`config.mk`:
```
export PLATFORM = asap7
export DESIGN_NAME = mem_arbiter_flat
export DESIGN_NICKNAME = d
export VERILOG_FILES = /design/src/rtl/mem_arbiter_if.sv /design/src/rtl/mem_arbiter.sv /design/src/flat_wrapper.sv
export SDC_FILE = /design/constraint.sdc
export NUM_CORES = 1
export LEC_CHECK = 0
export BUFFER_PORTS_ARGS = -buffer_cell BUFx2_ASAP7_75t_R
export CORE_UTILIZATION = 53
export CORNER = TC
export CTS_CLUSTER_DIAMETER = 8
export CTS_CLUSTER_SIZE = 12
export DETAILED_ROUTE_END_ITERATION = 8
export GPL_ROUTABILITY_DRIVEN = 0
export PLACE_DENSITY = 0.88
export REMOVE_ABC_BUFFERS = 1
export SYNTH_ARGS = -nofsm -noshare
export SYNTH_HDL_FRONTEND = slang
export SYNTH_SLANG_ARGS = --single-unit
```
`constraint.sdc`:
```
# times in ps, capacitances in fF
create_clock -name clk -period 585 [get_ports clk]
set_input_delay 29.25 -clock clk [delete_from_list [all_inputs] [get_ports clk]]
set_output_delay 29.25 -clock clk [all_outputs]
set_load 5 [all_outputs]
```
`src/rtl/mem_arbiter_if.sv`:
```
// Main-memory port bundle between the arbiter and the memory model.
// master: drives strobe/address/write data; slave: returns read data.
interface mem_arbiter_if;
  logic        mem_en;
  logic        mem_wr;
  logic [15:0] mem_addr;
  logic [15:0] mem_wdata;
  logic        mem_data_valid;
  logic [15:0] mem_rdata;

  modport master (
    output mem_en,
    output mem_wr,
    output mem_addr,
    output mem_wdata,
    input  mem_data_valid,
    input  mem_rdata
  );

  modport slave (
    input  mem_en,
    input  mem_wr,
    input  mem_addr,
    input  mem_wdata,
    output mem_data_valid,
    output mem_rdata
  );
endinterface

```
`src/rtl/mem_arbiter.sv`:
```
// Main-memory arbiter: store > D-fill > I-fill, 8-beat block fills.
// Ports: clk/rst_n, I/D miss + store requests, mem bus, fill beats out.
module mem_arbiter (
  input  logic        clk,
  input  logic        rst_n,
  input  logic        i_miss_i,
  input  logic [15:0] i_addr_i,
  input  logic        d_miss_i,
  input  logic [15:0] d_addr_i,
  input  logic        d_wr_req_i,
  input  logic [15:0] d_wr_addr_i,
  input  logic [15:0] d_wr_data_i,
  mem_arbiter_if.master mem,
  output logic [15:0] rdata_o,
  output logic [2:0]  rbeat_o,
  output logic        i_valid_o,
  output logic        d_valid_o,
  output logic        i_done_o,
  output logic        d_done_o,
  output logic        d_wr_ack_o
);
  localparam logic [3:0] BEATS = 4'd8;

  typedef enum logic [1:0] {
    IDLE, WRITE, D_FILL, I_FILL
  } state_e;

  state_e      state_q;
  logic [3:0]  iss_q;
  logic [3:0]  ret_q;
  logic [15:0] addr_q;
  logic [15:0] wdata_q;

  logic fill;
  logic issuing;
  logic beat;
  logic done;

  // Fills always start on a 16-byte boundary.
  logic unused_addr_lo;
  assign unused_addr_lo = ^{i_addr_i[3:0], d_addr_i[3:0]};

  assign fill    = (state_q == D_FILL) || (state_q == I_FILL);
  assign issuing = fill && (iss_q < BEATS);
  assign beat    = fill && mem.mem_data_valid && (ret_q < BEATS);
  assign done    = beat && (ret_q == BEATS - 4'd1);

  always_comb begin
    mem.mem_en    = 1'b0;
    mem.mem_wr    = 1'b0;
    mem.mem_addr  = '0;
    mem.mem_wdata = '0;
    unique case (1'b1)
      state_q == WRITE: begin
        mem.mem_en    = 1'b1;
        mem.mem_wr    = 1'b1;
        mem.mem_addr  = addr_q;
        mem.mem_wdata = wdata_q;
      end
      issuing: begin
        mem.mem_en   = 1'b1;
        // Word offset lives in bits 3:1 only; no carry out.
        mem.mem_addr = {addr_q[15:4], iss_q[2:0], 1'b0};
      end
      default: ;
    endcase
  end

  assign rdata_o    = beat ? mem.mem_rdata : '0;
  assign rbeat_o    = beat ? ret_q[2:0] : '0;
  assign i_valid_o  = beat && (state_q == I_FILL);
  assign d_valid_o  = beat && (state_q == D_FILL);
  assign i_done_o   = done && (state_q == I_FILL);
  assign d_done_o   = done && (state_q == D_FILL);
  assign d_wr_ack_o = (state_q == WRITE);

  always_ff @(posedge clk or negedge rst_n) begin
    if (!rst_n) begin
      state_q <= IDLE;
      iss_q   <= '0;
      ret_q   <= '0;
      addr_q  <= '0;
      wdata_q <= '0;
    end else begin
      unique case (state_q)
        IDLE: begin
          iss_q <= '0;
          ret_q <= '0;
          if (d_wr_req_i) begin
            state_q <= WRITE;
            addr_q  <= d_wr_addr_i;
            wdata_q <= d_wr_data_i;
          end else if (d_miss_i) begin
            state_q <= D_FILL;
            addr_q  <= {d_addr_i[15:4], 4'h0};
          end else if (i_miss_i) begin
            state_q <= I_FILL;
            addr_q  <= {i_addr_i[15:4], 4'h0};
          end
        end
        WRITE: state_q <= IDLE;
        default: begin
          if (issuing) iss_q <= iss_q + 4'd1;
          if (beat)    ret_q <= ret_q + 4'd1;
          if (done)    state_q <= IDLE;
        end
      endcase
    end
  end
endmodule

```
`src/flat_wrapper.sv`:
```
// flat-port wrapper written by rule: the top's interface ports become plain ports
module mem_arbiter_flat 
  (clk, rst_n, i_miss_i, i_addr_i, d_miss_i, d_addr_i, d_wr_req_i, d_wr_addr_i, d_wr_data_i, rdata_o, rbeat_o, i_valid_o, d_valid_o, i_done_o, d_done_o, d_wr_ack_o, mem_mem_en, mem_mem_wr, mem_mem_addr, mem_mem_wdata, mem_mem_data_valid, mem_mem_rdata);
  mem_arbiter_if mem_i ();
  input  logic clk;
  input  logic rst_n;
  input  logic i_miss_i;
  input  logic [15:0] i_addr_i;
  input  logic d_miss_i;
  input  logic [15:0] d_addr_i;
  input  logic d_wr_req_i;
  input  logic [15:0] d_wr_addr_i;
  input  logic [15:0] d_wr_data_i;
  output logic [15:0] rdata_o;
  output logic [2:0] rbeat_o;
  output logic i_valid_o;
  output logic d_valid_o;
  output logic i_done_o;
  output logic d_done_o;
  output logic d_wr_ack_o;
  output wire logic [$bits(mem_i.mem_en)-1:0] mem_mem_en;
  output wire logic [$bits(mem_i.mem_wr)-1:0] mem_mem_wr;
  output wire logic [$bits(mem_i.mem_addr)-1:0] mem_mem_addr;
  output wire logic [$bits(mem_i.mem_wdata)-1:0] mem_mem_wdata;
  input wire logic [$bits(mem_i.mem_data_valid)-1:0] mem_mem_data_valid;
  input wire logic [$bits(mem_i.mem_rdata)-1:0] mem_mem_rdata;
  assign mem_mem_en = mem_i.mem_en;
  assign mem_mem_wr = mem_i.mem_wr;
  assign mem_mem_addr = mem_i.mem_addr;
  assign mem_mem_wdata = mem_i.mem_wdata;
  assign mem_i.mem_data_valid = mem_mem_data_valid;
  assign mem_i.mem_rdata = mem_mem_rdata;
  mem_arbiter u_core (.clk(clk), .rst_n(rst_n), .i_miss_i(i_miss_i), .i_addr_i(i_addr_i), .d_miss_i(d_miss_i), .d_addr_i(d_addr_i), .d_wr_req_i(d_wr_req_i), .d_wr_addr_i(d_wr_addr_i), .d_wr_data_i(d_wr_data_i), .mem(mem_i), .rdata_o(rdata_o), .rbeat_o(rbeat_o), .i_valid_o(i_valid_o), .d_valid_o(d_valid_o), .i_done_o(i_done_o), .d_done_o(d_done_o), .d_wr_ack_o(d_wr_ack_o));
endmodule
```
After elaboration in Yosys (flattened, before gate mapping)
Cells that the tools add are included.

word-level totals
  bits in registers = 42
  input port bits = 86
  output and inout bits = 58
  word-level logic and storage cells = 53

cells by class
  add/sub/neg operators = 2
  order comparisons = 2
  eq/ne operators = 5
  multiplexer cells = 18
  bitwise operators = 1
  reduce and logical (&&, ||, !) cells = 20

operators by type and width
  operator               count
  $mux W16               5
  $pmux W16 S2           1
  $pmux W4 S2            2
  $reduce_and A2 Y1      5
  $add A4 B1 Y4 const B  2
  $logic_and A1 B1 Y1    8
  $lt A4 B4 Y1 const B   2
  $mux W2                4
  $mux W4                2
  $reduce_bool A3 Y1     2
  $eq A2 B2 Y1 const B   2
  $eq A4 B3 Y1 const B   1
  $ne A4 B4 Y1 const B   1
  $pmux W2 S2            1
  $reduce_bool A2 Y1     2
  $mux W3                1
  $eq A2 B1 Y1 const B   1
  $logic_not A2 Y1       1
  $mux W1                2
  $reduce_or A2 Y1       1
  $logic_or A1 B1 Y1     1
  $not A1 Y1             1

Longest topological paths before layout
Gate-level depths: netlist of the first run.

  word-level depth = 7
  gate-level depth with buffers = 6
  depth with buffers taken out = 3

Worst setup path before layout of the first run
Ideal clock, no wire load.

  kind = register -> output
  start point = register u_core.state_q[0]
  end point = output port mem_mem_wr
  arrival time = 225.1 ps
  required time = 555.8 ps
  path slack = 330.7 ps
  stages on the path, launching flop included = 7
  buffers on the path = 3
  cell sequence = DFFASRHQNx1 > BUFx6f > INVx1 > NAND2x1 > BUFx3 > INVx1 > BUFx2

between the ends
  word-level cells in the longest chain between the ends = 2

RTL lines
  element                   RTL line            RTL
  start: declaration        mem_arbiter.sv:28   state_e state_q;
  start signal: assignment  mem_arbiter.sv:79   state_q <= IDLE;
  start signal: assignment  mem_arbiter.sv:90   state_q <= WRITE;
  start signal: assignment  mem_arbiter.sv:94   state_q <= D_FILL;
  $eq A2 B1 Y1              --
  net d_wr_ack_o            flat_wrapper.sv:20  output logic d_wr_ack_o;
  $mux W1                   mem_arbiter.sv:53   unique case (1'b1)
  end: declaration          flat_wrapper.sv:22  output wire logic [$bits(mem_i.mem_wr)-1:0] mem_mem_wr;

The timed path passes the listed nets, and every way through them passes these cells.

Worst setup path after layout of the first run
  start point = register u_core.state_q[0]
  end point = output port mem_mem_wdata[1]

between the ends
  word-level cells in the longest chain between the ends = 2

RTL lines
  element           RTL line            RTL
  $eq A2 B1 Y1      mem_arbiter.sv:54   state_q == WRITE: begin
  $mux W16          mem_arbiter.sv:53
  end: declaration  flat_wrapper.sv:24  output wire logic [$bits(mem_i.mem_wdata)-1:0] mem_mem_wdata;

No other way between the ends.

==> impl_metrics.env, run 1 <==
export IMPL_clk_pin_slew_worst_paths_ps=38
export IMPL_cp_max_fo=20
export IMPL_wl_m4_um=138
export IMPL_swShare_pct=46.0
export IMPL_yosys_warnings=1
export IMPL_worstSetupPathType="register to output port"
export IMPL_postCtsHoldBufs=20
export IMPL_drc=0
export IMPL_cts_root_buf="BUFx2"
export IMPL_cts_tree="done"
export IMPL_power_w=0.000556
export IMPL_grt_usage_pct=9.84
export IMPL_cts_setup_buffers=0
export IMPL_whs_ps=1.24
export IMPL_multi_input_area_um2=19.8
export IMPL_dieArea_um2=114
export IMPL_io_pins=144
export IMPL_die_x_um=10.7
export IMPL_cts_buffer_depth=2
export IMPL_cp_slowest_cell="NAND2x1"
export IMPL_area_growth_synth_to_final_pct=32.2
export IMPL_hold_viol=0
export IMPL_slew_headroom_pct=28.0
export IMPL_start_util_pct=55.4
export IMPL_clock_latency_ps=54
export IMPL_fin_nets=541
export IMPL_hold_path_class="input pin to async pin"
export IMPL_synth_cells=277
export IMPL_power_switching_w=0.000256
export IMPL_grt_max_degree=43
export IMPL_final_common_cell="BUFx2"
export IMPL_worstPathRequired_ps=556
export IMPL_drt_wirelength_per_cell_um=1.76
export IMPL_crit_reg2reg_launch="u_core.state_q[1]$_DFFE_PN0P_"
export IMPL_power_frac_comb_pct=57.0
export IMPL_power_leakage_nw=36.4
export IMPL_cts_made_buffers=5
export IMPL_worstReg2RegEnd="u_core.iss_q[2]$_DFFE_PN0P_"
export IMPL_vias=3237
export IMPL_crit_chain="INVx1 > NAND2x1 > NOR2x1 > BUFx2"
export IMPL_yosysSeqAreaShare_pct=39.8
export IMPL_critPathArrivalTime_ps=395
export IMPL_grt_setup_unrepaired="no"
export IMPL_drive_gt1_share_pct=49.6
export IMPL_clock_sinks=42
export IMPL_fin_crit_sh_pct=72.5
export IMPL_setup_viol=0
export IMPL_drtPass1Iterations=4
export IMPL_wl_m3_um=440
export IMPL_powerDensity_mw_per_mm2=10500
export IMPL_numPortBuffers=135
export IMPL_via_per_inst=6.25
export IMPL_seq_area_um2=15.9
export IMPL_post_cts_resized=0
export IMPL_synth_seq_cells=42
export IMPL_synth_cell_types=34
export IMPL_drt_wl_total_um=914
export IMPL_rows=31
export IMPL_fin_crit_ps=424
export IMPL_drtIter0Drc=72
export IMPL_tightest_slew_ps=231
export IMPL_clock_skew_ps=4.29
export IMPL_intPower_w=0.000300
export IMPL_layout_common_cells="BUFx2, DFFASRHQNx1, TIEHIx1"
export IMPL_antenna_cells=0
export IMPL_finalSetupTns_ps=0
export IMPL_grt_overflow=0
export IMPL_grt_pass1_vias=3150
export IMPL_max_stage_delay_ps=113
export IMPL_ant_nets=0
export IMPL_outcome="finished, final reports clean"
export IMPL_worst_setup_path_start_kind="register"
export IMPL_rr_worst_depth=4
export IMPL_grt_pass1_wl_mm=1.45
export IMPL_pwr_share_clk_pct=9.1
export IMPL_max_freq_ghz=2.36
export IMPL_vdd_drop_max_mv=3.26
export IMPL_max_cap_violations=0
export IMPL_die_h_um=10.7
export IMPL_slew_viol_final=0
export IMPL_fillers=369
export IMPL_cp_end_kind="output port"
export IMPL_syn_area_per_cell_um2=0.145
export IMPL_syn_area_um2=40.0
export IMPL_worst_r2r_setup_slack_ps=297
export IMPL_hpwl_um=682
export IMPL_h_tree_depth=2
export IMPL_m2_length_um=279
export IMPL_design_core_area_um2=72.3
export IMPL_seqPwrFrac_pct=33.9
per-stage QoR:
stage | worst slack [ps] | utilization [%] | instances | area (um2)
2_1_floorplan | 211 | - | 292 | 38.9
3_3_place_gp | 238 | 70.0 | 490 | 50.6
3_5_place_dp | 235 | 70.0 | 490 | 50.6
4_1_cts | 169 | 73.2 | 518 | 52.9
5_1_grt | 144 | 73.2 | 518 | 52.9
6_report | 161 | 73.2 | 518 | 52.9
layer usage:
| metal | part of all wire, % | global-route usage, % |
|---|---|---|
| M4 | 15 | 5.77 |
| M5 | 6.1 | 4.16 |
| M7 | 0 | 0 |
| M3 | 48 | 19.8 |
| M2 | 31 | 18.7 |
| M6 | 0 | 0 |
cell type report:
cell class / count / share of cell area, %
clock buffer: 8 / 1.54
inverter: 29 / 2.45
multi-input combinational: 179 / 37.5
sequential: 42 / 30.1
tap: 62 / 3.42
tie: 42 / 3.47
timing repair buffer: 156 / 21.5
flip-flops by register name (all words and copies together) (netlist names):
signal,count
u_core.addr_q,16
u_core.iss_q,4
u_core.ret_q,4
u_core.state_q,2
u_core.wdata_q,16
logic make-up after synthesis:
group / after synthesis / synth area share [%]
buffers and inverters: 55 / 10.6
AO/OA/AOI/OAI: 76 / 24.8
AND/OR/NAND/NOR: 102 / 24.3
other: 1 / 0.109
XOR/XNOR: 1 / 0.401
flip-flops: 42 / 39.8
power groups by stage:
stage	clock network, W	logic [W]	registers (W)
after global placement	0	0.000311	0.000190
after floorplan	0	0.000243	0.000186
after global routing	0.0000530	0.000331	0.000191
after CTS	0.0000508	0.000318	0.000188
final	0.0000504	0.000317	0.000188
after detailed placement	0	0.000315	0.000191
critical path, delay by kind of cell (launching register included):
| kind | cells | cell delay [ps] |
|---|---|---|
| DFF | 1 | 98 |
| buffers and inverters | 2 | 84 |
| and+or+nand+nor | 2 | 150 |
synth_stat cells, drive strengths merged:
cell type  number  area, um2
NOR2           49       4.81
DFFASRHQN      42       15.9
INV            29       1.30
AND3           27       2.48
BUF            26       2.93
AO21           22       1.95
AO32           17       1.98
AND2           15       1.37
AO211          13       3.03
OA21           13       1.33
NAND2           5      0.496
OR3             4      0.350
AOI21           2      0.233
OA211           2      0.233
OAI22           2      0.292
AND5            1      0.117
AO22            1      0.146
AO31            1      0.233
AOI211          1      0.175
OA31            1      0.219
OAI21           1      0.117
OR5             1      0.117
TIEHI           1     0.0437
XNOR2           1      0.160
how the worst max path moves through the flow:
| stage | to | slack (ps) | cells past startpoint | from |
|---|---|---|---|---|
| after floorplan | mem_mem_addr[15] | 211 | 3 | u_core.state_q[1]$_DFFE_PN0P_ |
| after global placement | mem_mem_wr | 238 | 4 | u_core.state_q[0]$_DFFE_PN0P_ |
| after detailed placement | d_wr_ack_o | 235 | 4 | u_core.state_q[0]$_DFFE_PN0P_ |
| after CTS | d_wr_ack_o | 169 | 4 | u_core.state_q[0]$_DFFE_PN0P_ |
| after global routing | d_wr_ack_o | 144 | 4 | u_core.state_q[0]$_DFFE_PN0P_ |
| final | mem_mem_wdata[1] | 161 | 4 | u_core.state_q[0]$_DFFE_PN0P_ |
(Power assumes the default switching activity.)
==> inputs of run 2 (changes only) <==
--- a/config.mk
+++ b/config.mk
@@ -6,13 +6,13 @@
 export NUM_CORES = 1
 export LEC_CHECK = 0
 export BUFFER_PORTS_ARGS = -buffer_cell BUFx2_ASAP7_75t_R
-export CORE_UTILIZATION = 53
+export CORE_UTILIZATION = 44
 export CORNER = TC
 export CTS_CLUSTER_DIAMETER = 8
 export CTS_CLUSTER_SIZE = 12
 export DETAILED_ROUTE_END_ITERATION = 8
 export GPL_ROUTABILITY_DRIVEN = 0
-export PLACE_DENSITY = 0.88
+export PLACE_DENSITY = 0.78
 export REMOVE_ABC_BUFFERS = 1
 export SYNTH_ARGS = -nofsm -noshare
 export SYNTH_HDL_FRONTEND = slang
==> constraint.sdc (replaced) <==
# times in ps, capacitances in fF
create_clock -name clk -period 340 [get_ports clk]
set_input_delay 17 -clock clk [delete_from_list [all_inputs] [get_ports clk]]
set_output_delay 17 -clock clk [all_outputs]
set_load 5 [all_outputs]
==> impl_metrics.env, run 2 (synthesis results as in run 1) <==
export IMPL_cts_root_buf="BUFx2"
export IMPL_drt_wirelength_per_cell_um=1.67
export IMPL_numPortBuffers=135
export IMPL_max_freq_ghz=3.14
export IMPL_layout_common_cells="BUFx2, DFFASRHQNx1, TIEHIx1"
export IMPL_cp_startpoint="u_core.state_q[0]$_DFFE_PN0P_"
export IMPL_die_h_um=11.5
export IMPL_hold_viol=0
export IMPL_antenna_cells=0
export IMPL_fin_ws_ps=21.1
export IMPL_fin_crit_sh_pct=93.8
export IMPL_grt_pass1_wl_mm=1.53
export IMPL_wl_m3_um=460
export IMPL_drtPass1Iterations=4
export IMPL_max_cap_violations=0
export IMPL_pre_cts_slack_ps=52.8
export IMPL_grt_usage_pct=8.66
export IMPL_dieArea_um2=133
export IMPL_final_common_cell="BUFx2"
export IMPL_grt_max_degree=43
export IMPL_fillers=477
export IMPL_via_per_inst=5.97
export IMPL_multi_input_area_um2=19.8
export IMPL_placed_cell_area_um2=51.1
export IMPL_grt_setup_unrepaired="no"
export IMPL_cts_tree="done"
export IMPL_vdd_drop_max_mv=5.56
export IMPL_area_growth_synth_to_final_pct=39.1
export IMPL_drtIter0Drc=59
export IMPL_ant_nets=0
export IMPL_io_pins=144
export IMPL_drt_wl_total_um=934
export IMPL_m2_length_um=319
export IMPL_power_leakage_nw=39.3
export IMPL_worstPathRequired_ps=323
export IMPL_hold_path_class="input pin to async pin"
export IMPL_vias=3330
export IMPL_clk_pin_slew_worst_paths_ps=37
export IMPL_fin_nets=573
export IMPL_clock_latency_ps=54
export IMPL_tightest_slew_ps=191
export IMPL_die_x_um=11.5
export IMPL_slew_viol_final=0
export IMPL_critPathArrivalTime_ps=302
export IMPL_cp_end_kind="output port"
export IMPL_wl_m4_um=104
export IMPL_setup_viol=0
export IMPL_start_util_pct=44.6
export IMPL_worstSetupPathType="register to output port"
export IMPL_clock_skew_ps=5.12
export IMPL_worst_setup_path_start_kind="register"
export IMPL_clock_sinks=42
export IMPL_crit_reg2reg_launch="u_core.state_q[1]$_DFFE_PN0P_"
export IMPL_power_w=0.000981
export IMPL_h_tree_depth=2
export IMPL_rows=35
export IMPL_grt_overflow=0
export IMPL_reg_top3="u_core.addr_q x16, u_core.wdata_q x16"
export IMPL_seq_area_um2=15.9
export IMPL_outcome="finished, final reports clean"
export IMPL_cts_buffer_depth=2
export IMPL_cp_max_fo=20
export IMPL_drive_gt1_share_pct=52.9
export IMPL_stdcell_area_um2=55.7
export IMPL_hpwl_um=697
export IMPL_rr_worst_depth=4
export IMPL_powerDensity_mw_per_mm2=17600
export IMPL_drc=0
export IMPL_grt_pass1_vias=3345
export IMPL_fin_crit_ps=319
export IMPL_slew_headroom_pct=40.4
export IMPL_cts_made_buffers=5
export IMPL_design_core_area_um2=89.8
## run 2: cell count changes in the layout (fill, tap and decap cells not counted), sizes merged
cell	change
BUF	+32
## run 2: path summary, 6_finish.rpt
kind | to | slack, ps
max | mem_mem_wdata[13] | 21
min | u_core.wdata_q[10]$_DFFE_PN0P_ | 3
max reg2reg | u_core.iss_q[2]$_DFFE_PN0P_ | 104
min reg2reg | u_core.ret_q[3]$_DFFE_PN0P_ | 65
max in group asynchronous | u_core.state_q[0]$_DFFE_PN0P_ | 289
min in group clk | u_core.addr_q[11]$_DFFE_PN0P_ | 3
## run 2: final cells by class
type,instances,area share [%]
Tap cell,70,3.66
Multi-Input combinational cell,179,35.6
Tie cell,42,3.30
Sequential cell,42,28.6
Clock buffer,8,1.47
Timing Repair Buffer,188,25.0
Inverter,29,2.33
## run 2: repair_timing
| item | CTS | global route |
|---|---|---|
| endpoints found under the setup margin | 13 | 21 |
| pin swaps | 0 | 0 |
| gates resized for setup | 0 | 0 |
| hold buffers | 43 | 1 |
| setup buffers | 2 | 3 |
| hold endpoints to repair | 64 | 1 |
## run 2: where the power goes
group | switching, W | internal (W) | total, W
clock | 0.0000451 | 0.0000399 | 0.0000850
combinational | 0.000325 | 0.000254 | 0.000580
sequential | 0.0000731 | 0.000243 | 0.000316
total | 0.000444 | 0.000538 | 0.000981
## run 2: through the flow
stage               hold slack [ps]  utilization (%)  TNS [ps]  std cells
finish                         3.24             62.0         0        558
global route                  0.106             62.0         0        558
CTS                            1.77             61.7         0        554
detailed placement             41.8             56.9         0        501
global placement               41.8             56.9         0        501
floorplan                     -4.16                -      -150        292
## run 2: per-layer routing
layer	global-route usage, %	part of all wire (%)	up-vias
M1	-	-	1320
M2	17.7	34	1718
M3	17.7	49	217
M4	3.98	11	75
M5	2.97	5.4	0
M6	0	0	0
M7	0	0	-
## run 2: critical path, stage by stage, from the launching register on
cell and delay (ps):
DFFASRHQNx1 85, INVx1 39, NAND2x1 19, BUFx3 48, NOR2x1 20, BUFx2 31
==> inputs of run 3 (changes only) <==
--- a/config.mk
+++ b/config.mk
@@ -5,6 +5,7 @@
 export SDC_FILE = /design/constraint.sdc
 export NUM_CORES = 1
 export LEC_CHECK = 0
+export ABC_AREA = 1
 export BUFFER_PORTS_ARGS = -buffer_cell BUFx2_ASAP7_75t_R
 export CORE_UTILIZATION = 44
 export CORNER = TC
@@ -12,7 +13,8 @@
 export CTS_CLUSTER_SIZE = 12
 export DETAILED_ROUTE_END_ITERATION = 8
 export GPL_ROUTABILITY_DRIVEN = 0
-export PLACE_DENSITY = 0.78
+export MAX_ROUTING_LAYER = M5
+export PLACE_DENSITY = 0.79
 export REMOVE_ABC_BUFFERS = 1
 export SYNTH_ARGS = -nofsm -noshare
 export SYNTH_HDL_FRONTEND = slang
==> impl_metrics.env, run 3 <==
export IMPL_intPower_w=0.000502
export IMPL_clock_sinks=42
export IMPL_slew_viol_final=0
export IMPL_placed_cell_area_um2=51.7
export IMPL_grt_usage_pct=11.4
export IMPL_swShare_pct=45.7
export IMPL_synth_main_ff_cell="DFFASRHQNx1"
export IMPL_instances_no_fill=616
export IMPL_io_pins=144
export IMPL_drive_gt1_share_pct=51.3
export IMPL_grt_pass1_wl_mm=1.55
export IMPL_dieArea_um2=132
export IMPL_grt_overflow=0
export IMPL_clk_pin_slew_worst_paths_ps=39
export IMPL_crit_chain="INVx1 > AND3x1 > BUFx2"
export IMPL_powerDensity_mw_per_mm2=16100
export IMPL_fin_ws_ps=11.8
export IMPL_worst_setup_path_start_kind="register"
export IMPL_setup_viol=0
export IMPL_vdd_drop_max_mv=4.57
export IMPL_clock_skew_ps=5.33
export IMPL_synth_cells=310
export IMPL_cp_slowest_cell="DFFASRHQNx1"
export IMPL_critPathArrivalTime_ps=311
export IMPL_m2_length_um=384
export IMPL_grt_max_degree=43
export IMPL_via_per_inst=5.54
export IMPL_die_x_um=11.5
export IMPL_drt_wl_total_um=942
export IMPL_tightest_slew_ps=187
export IMPL_hold_path_depth=4
export IMPL_max_cap_violations=0
export IMPL_ys_async_sr_fraction_pct=100
export IMPL_yosysSeqAreaShare_pct=40.3
export IMPL_seqPwrFrac_pct=32.2
export IMPL_slew_headroom_pct=41.5
export IMPL_finalSetupTns_ps=0
export IMPL_max_stage_delay_ps=94
export IMPL_vias=3410
export IMPL_grt_pass1_vias=3326
export IMPL_hold_viol=0
export IMPL_yosysMostFrequentCell="AND2x2"
export IMPL_drtIter0Drc=38
export IMPL_cts_root_buf="BUFx2"
export IMPL_max_freq_ghz=3.05
export IMPL_netlist_top_cells_count="AND2x2, INVx1, DFFASRHQNx1"
export IMPL_area_growth_synth_to_final_pct=45.8
export IMPL_worstPathRequired_ps=323
export IMPL_worstSetupPathType="register to output port"
export IMPL_cts_tree="done"
export IMPL_power_switching_w=0.000423
export IMPL_drtPass1Iterations=4
export IMPL_fin_crit_sh_pct=96.5
export IMPL_power_frac_comb_pct=58.2
export IMPL_h_tree_depth=2
export IMPL_pre_cts_slack_ps=51.0
export IMPL_place_inst=540
export IMPL_fillers=453
export IMPL_rr_worst_depth=4
export IMPL_clock_latency_ps=54
export IMPL_antenna_cells=0
export IMPL_layout_common_cells="BUFx2, AND2x2, INVx1"
export IMPL_wl_m3_um=412
export IMPL_synth_top_cell_area_share_pct=40.3
export IMPL_pwr_share_clk_pct=9.6
export IMPL_reg_top3="u_core.addr_q x16, u_core.wdata_q x16"
export IMPL_outcome="finished, final reports clean"
export IMPL_final_common_cell="BUFx2"
export IMPL_wl_m4_um=120
export IMPL_synth_cell_types=24
export IMPL_yosysTopAreaCell="DFFASRHQNx1"
export IMPL_synth_seq_cells=42
export IMPL_cts_buffer_depth=2
export IMPL_drc=0
export IMPL_power_leakage_nw=42.6
export IMPL_cp_max_fo=20
export IMPL_die_h_um=11.5
export IMPL_yosys_warnings=1
export IMPL_ant_nets=0
export IMPL_numPortBuffers=135
export IMPL_top_layer="M5"
export IMPL_design_core_area_um2=86.3
export IMPL_hold_path_class="input pin to register"
export IMPL_cp_end_kind="output port"
export IMPL_start_util_pct=45.8
export IMPL_rows=34
export IMPL_synth_area_top_cells="DFFASRHQNx1, AND2x2, NOR2x1"
export IMPL_cts_made_buffers=5
export IMPL_drt_wirelength_per_cell_um=1.53
export IMPL_hpwl_um=694
export IMPL_fin_crit_ps=328
export IMPL_syn_area_um2=39.5
export IMPL_stdcell_area_um2=57.5
export IMPL_syn_area_per_cell_um2=0.127
export IMPL_grt_setup_unrepaired="no"
export IMPL_fin_nets=633
## run 3: cell types whose count changed after synthesis, moves of 5 or more
cell     change
BUFx6f       -5
AND2x2      +31
INVx1       +16
NOR2x2       -5
AOI21x1     +12
OAI21x1     +15
NAND2x1     +14
AO211x2     -13
AND3x1       -5
OA21x2       -8
AO21x1       +8
AO32x1      -14
## run 3: through the flow
step                      hold slack, ps  util (%)  total power (W)
after floorplan                    -4.16         -         0.000696
final                               3.42      66.7         0.000925
after detailed placement            42.1      59.9         0.000821
after CTS                           2.06      66.4         0.000922
after global placement              41.8      59.9         0.000814
after global routing                1.45      66.7         0.000961
## run 3: power groups by stage
stage	Combinational [W]	Sequential, W	Clock (W)
floorplan	0.000392	0.000304	0
global placement	0.000511	0.000303	0
detailed placement	0.000516	0.000305	0
CTS	0.000532	0.000300	0.0000909
global route	0.000564	0.000302	0.0000943
finish	0.000538	0.000298	0.0000892
## run 3: per-layer routing
metal | track usage [%] | vias to the layer above
M6 | - | 0
M4 | 4.24 | 36
M7 | - | -
M5 | 1.77 | 0
M2 | 20.8 | 1729
M1 | - | 1403
M3 | 16.2 | 242
## run 3: cells by family after synthesis
| logic type | synth area share, % |
|---|---|
| compound gates | 19.9 |
| buf+inv | 10.2 |
| flops | 40.3 |
| other cells | 0.111 |
| simple gates | 29.5 |
## run 3: final cells by class
cell class / count / area [um2] / area share [%]
Timing Repair Buffer: 208 / 15.4 / 26.8
Tie cell: 42 / 1.84 / 3.19
Clock buffer: 7 / 0.773 / 1.34
Clock inverter: 1 / 0.0729 / 0.127
Multi-Input combinational cell: 202 / 19.5 / 33.9
Inverter: 46 / 2.06 / 3.57
Tap cell: 68 / 1.98 / 3.45
Sequential cell: 42 / 15.9 / 27.7
## run 3: path summary, 6_finish.rpt
kind | startpoint | endpoint | slack, ps
setup / recovery | u_core.state_q[0]$_DFFE_PN0P_ | mem_mem_addr[0] | 12
setup reg to reg | u_core.state_q[1]$_DFFE_PN0P_ | u_core.addr_q[0]$_DFFE_PN0P_ | 44
max in group asynchronous | rst_n | u_core.addr_q[1]$_DFFE_PN0P_ | 293
hold reg to reg | u_core.iss_q[2]$_DFFE_PN0P_ | u_core.iss_q[2]$_DFFE_PN0P_ | 63
min in group asynchronous | rst_n | u_core.addr_q[13]$_DFFE_PN0P_ | 5
hold / removal | i_miss_i | u_core.state_q[1]$_DFFE_PN0P_ | 3
## run 3: worst max-delay path, delay by kind of cell (launching register included)
kind / cells / cell delay, ps
buf+inv: 2 / 114
flops: 1 / 94
simple gates: 1 / 46
## run 3: timing repair
action | in CTS | in global routing
setup buffers | 0 | 3
resized for setup | 0 | 0
endpoints found under the hold margin | 74 | 0
hold buffers | 65 | 0
setup endpoints to repair | 0 | 13
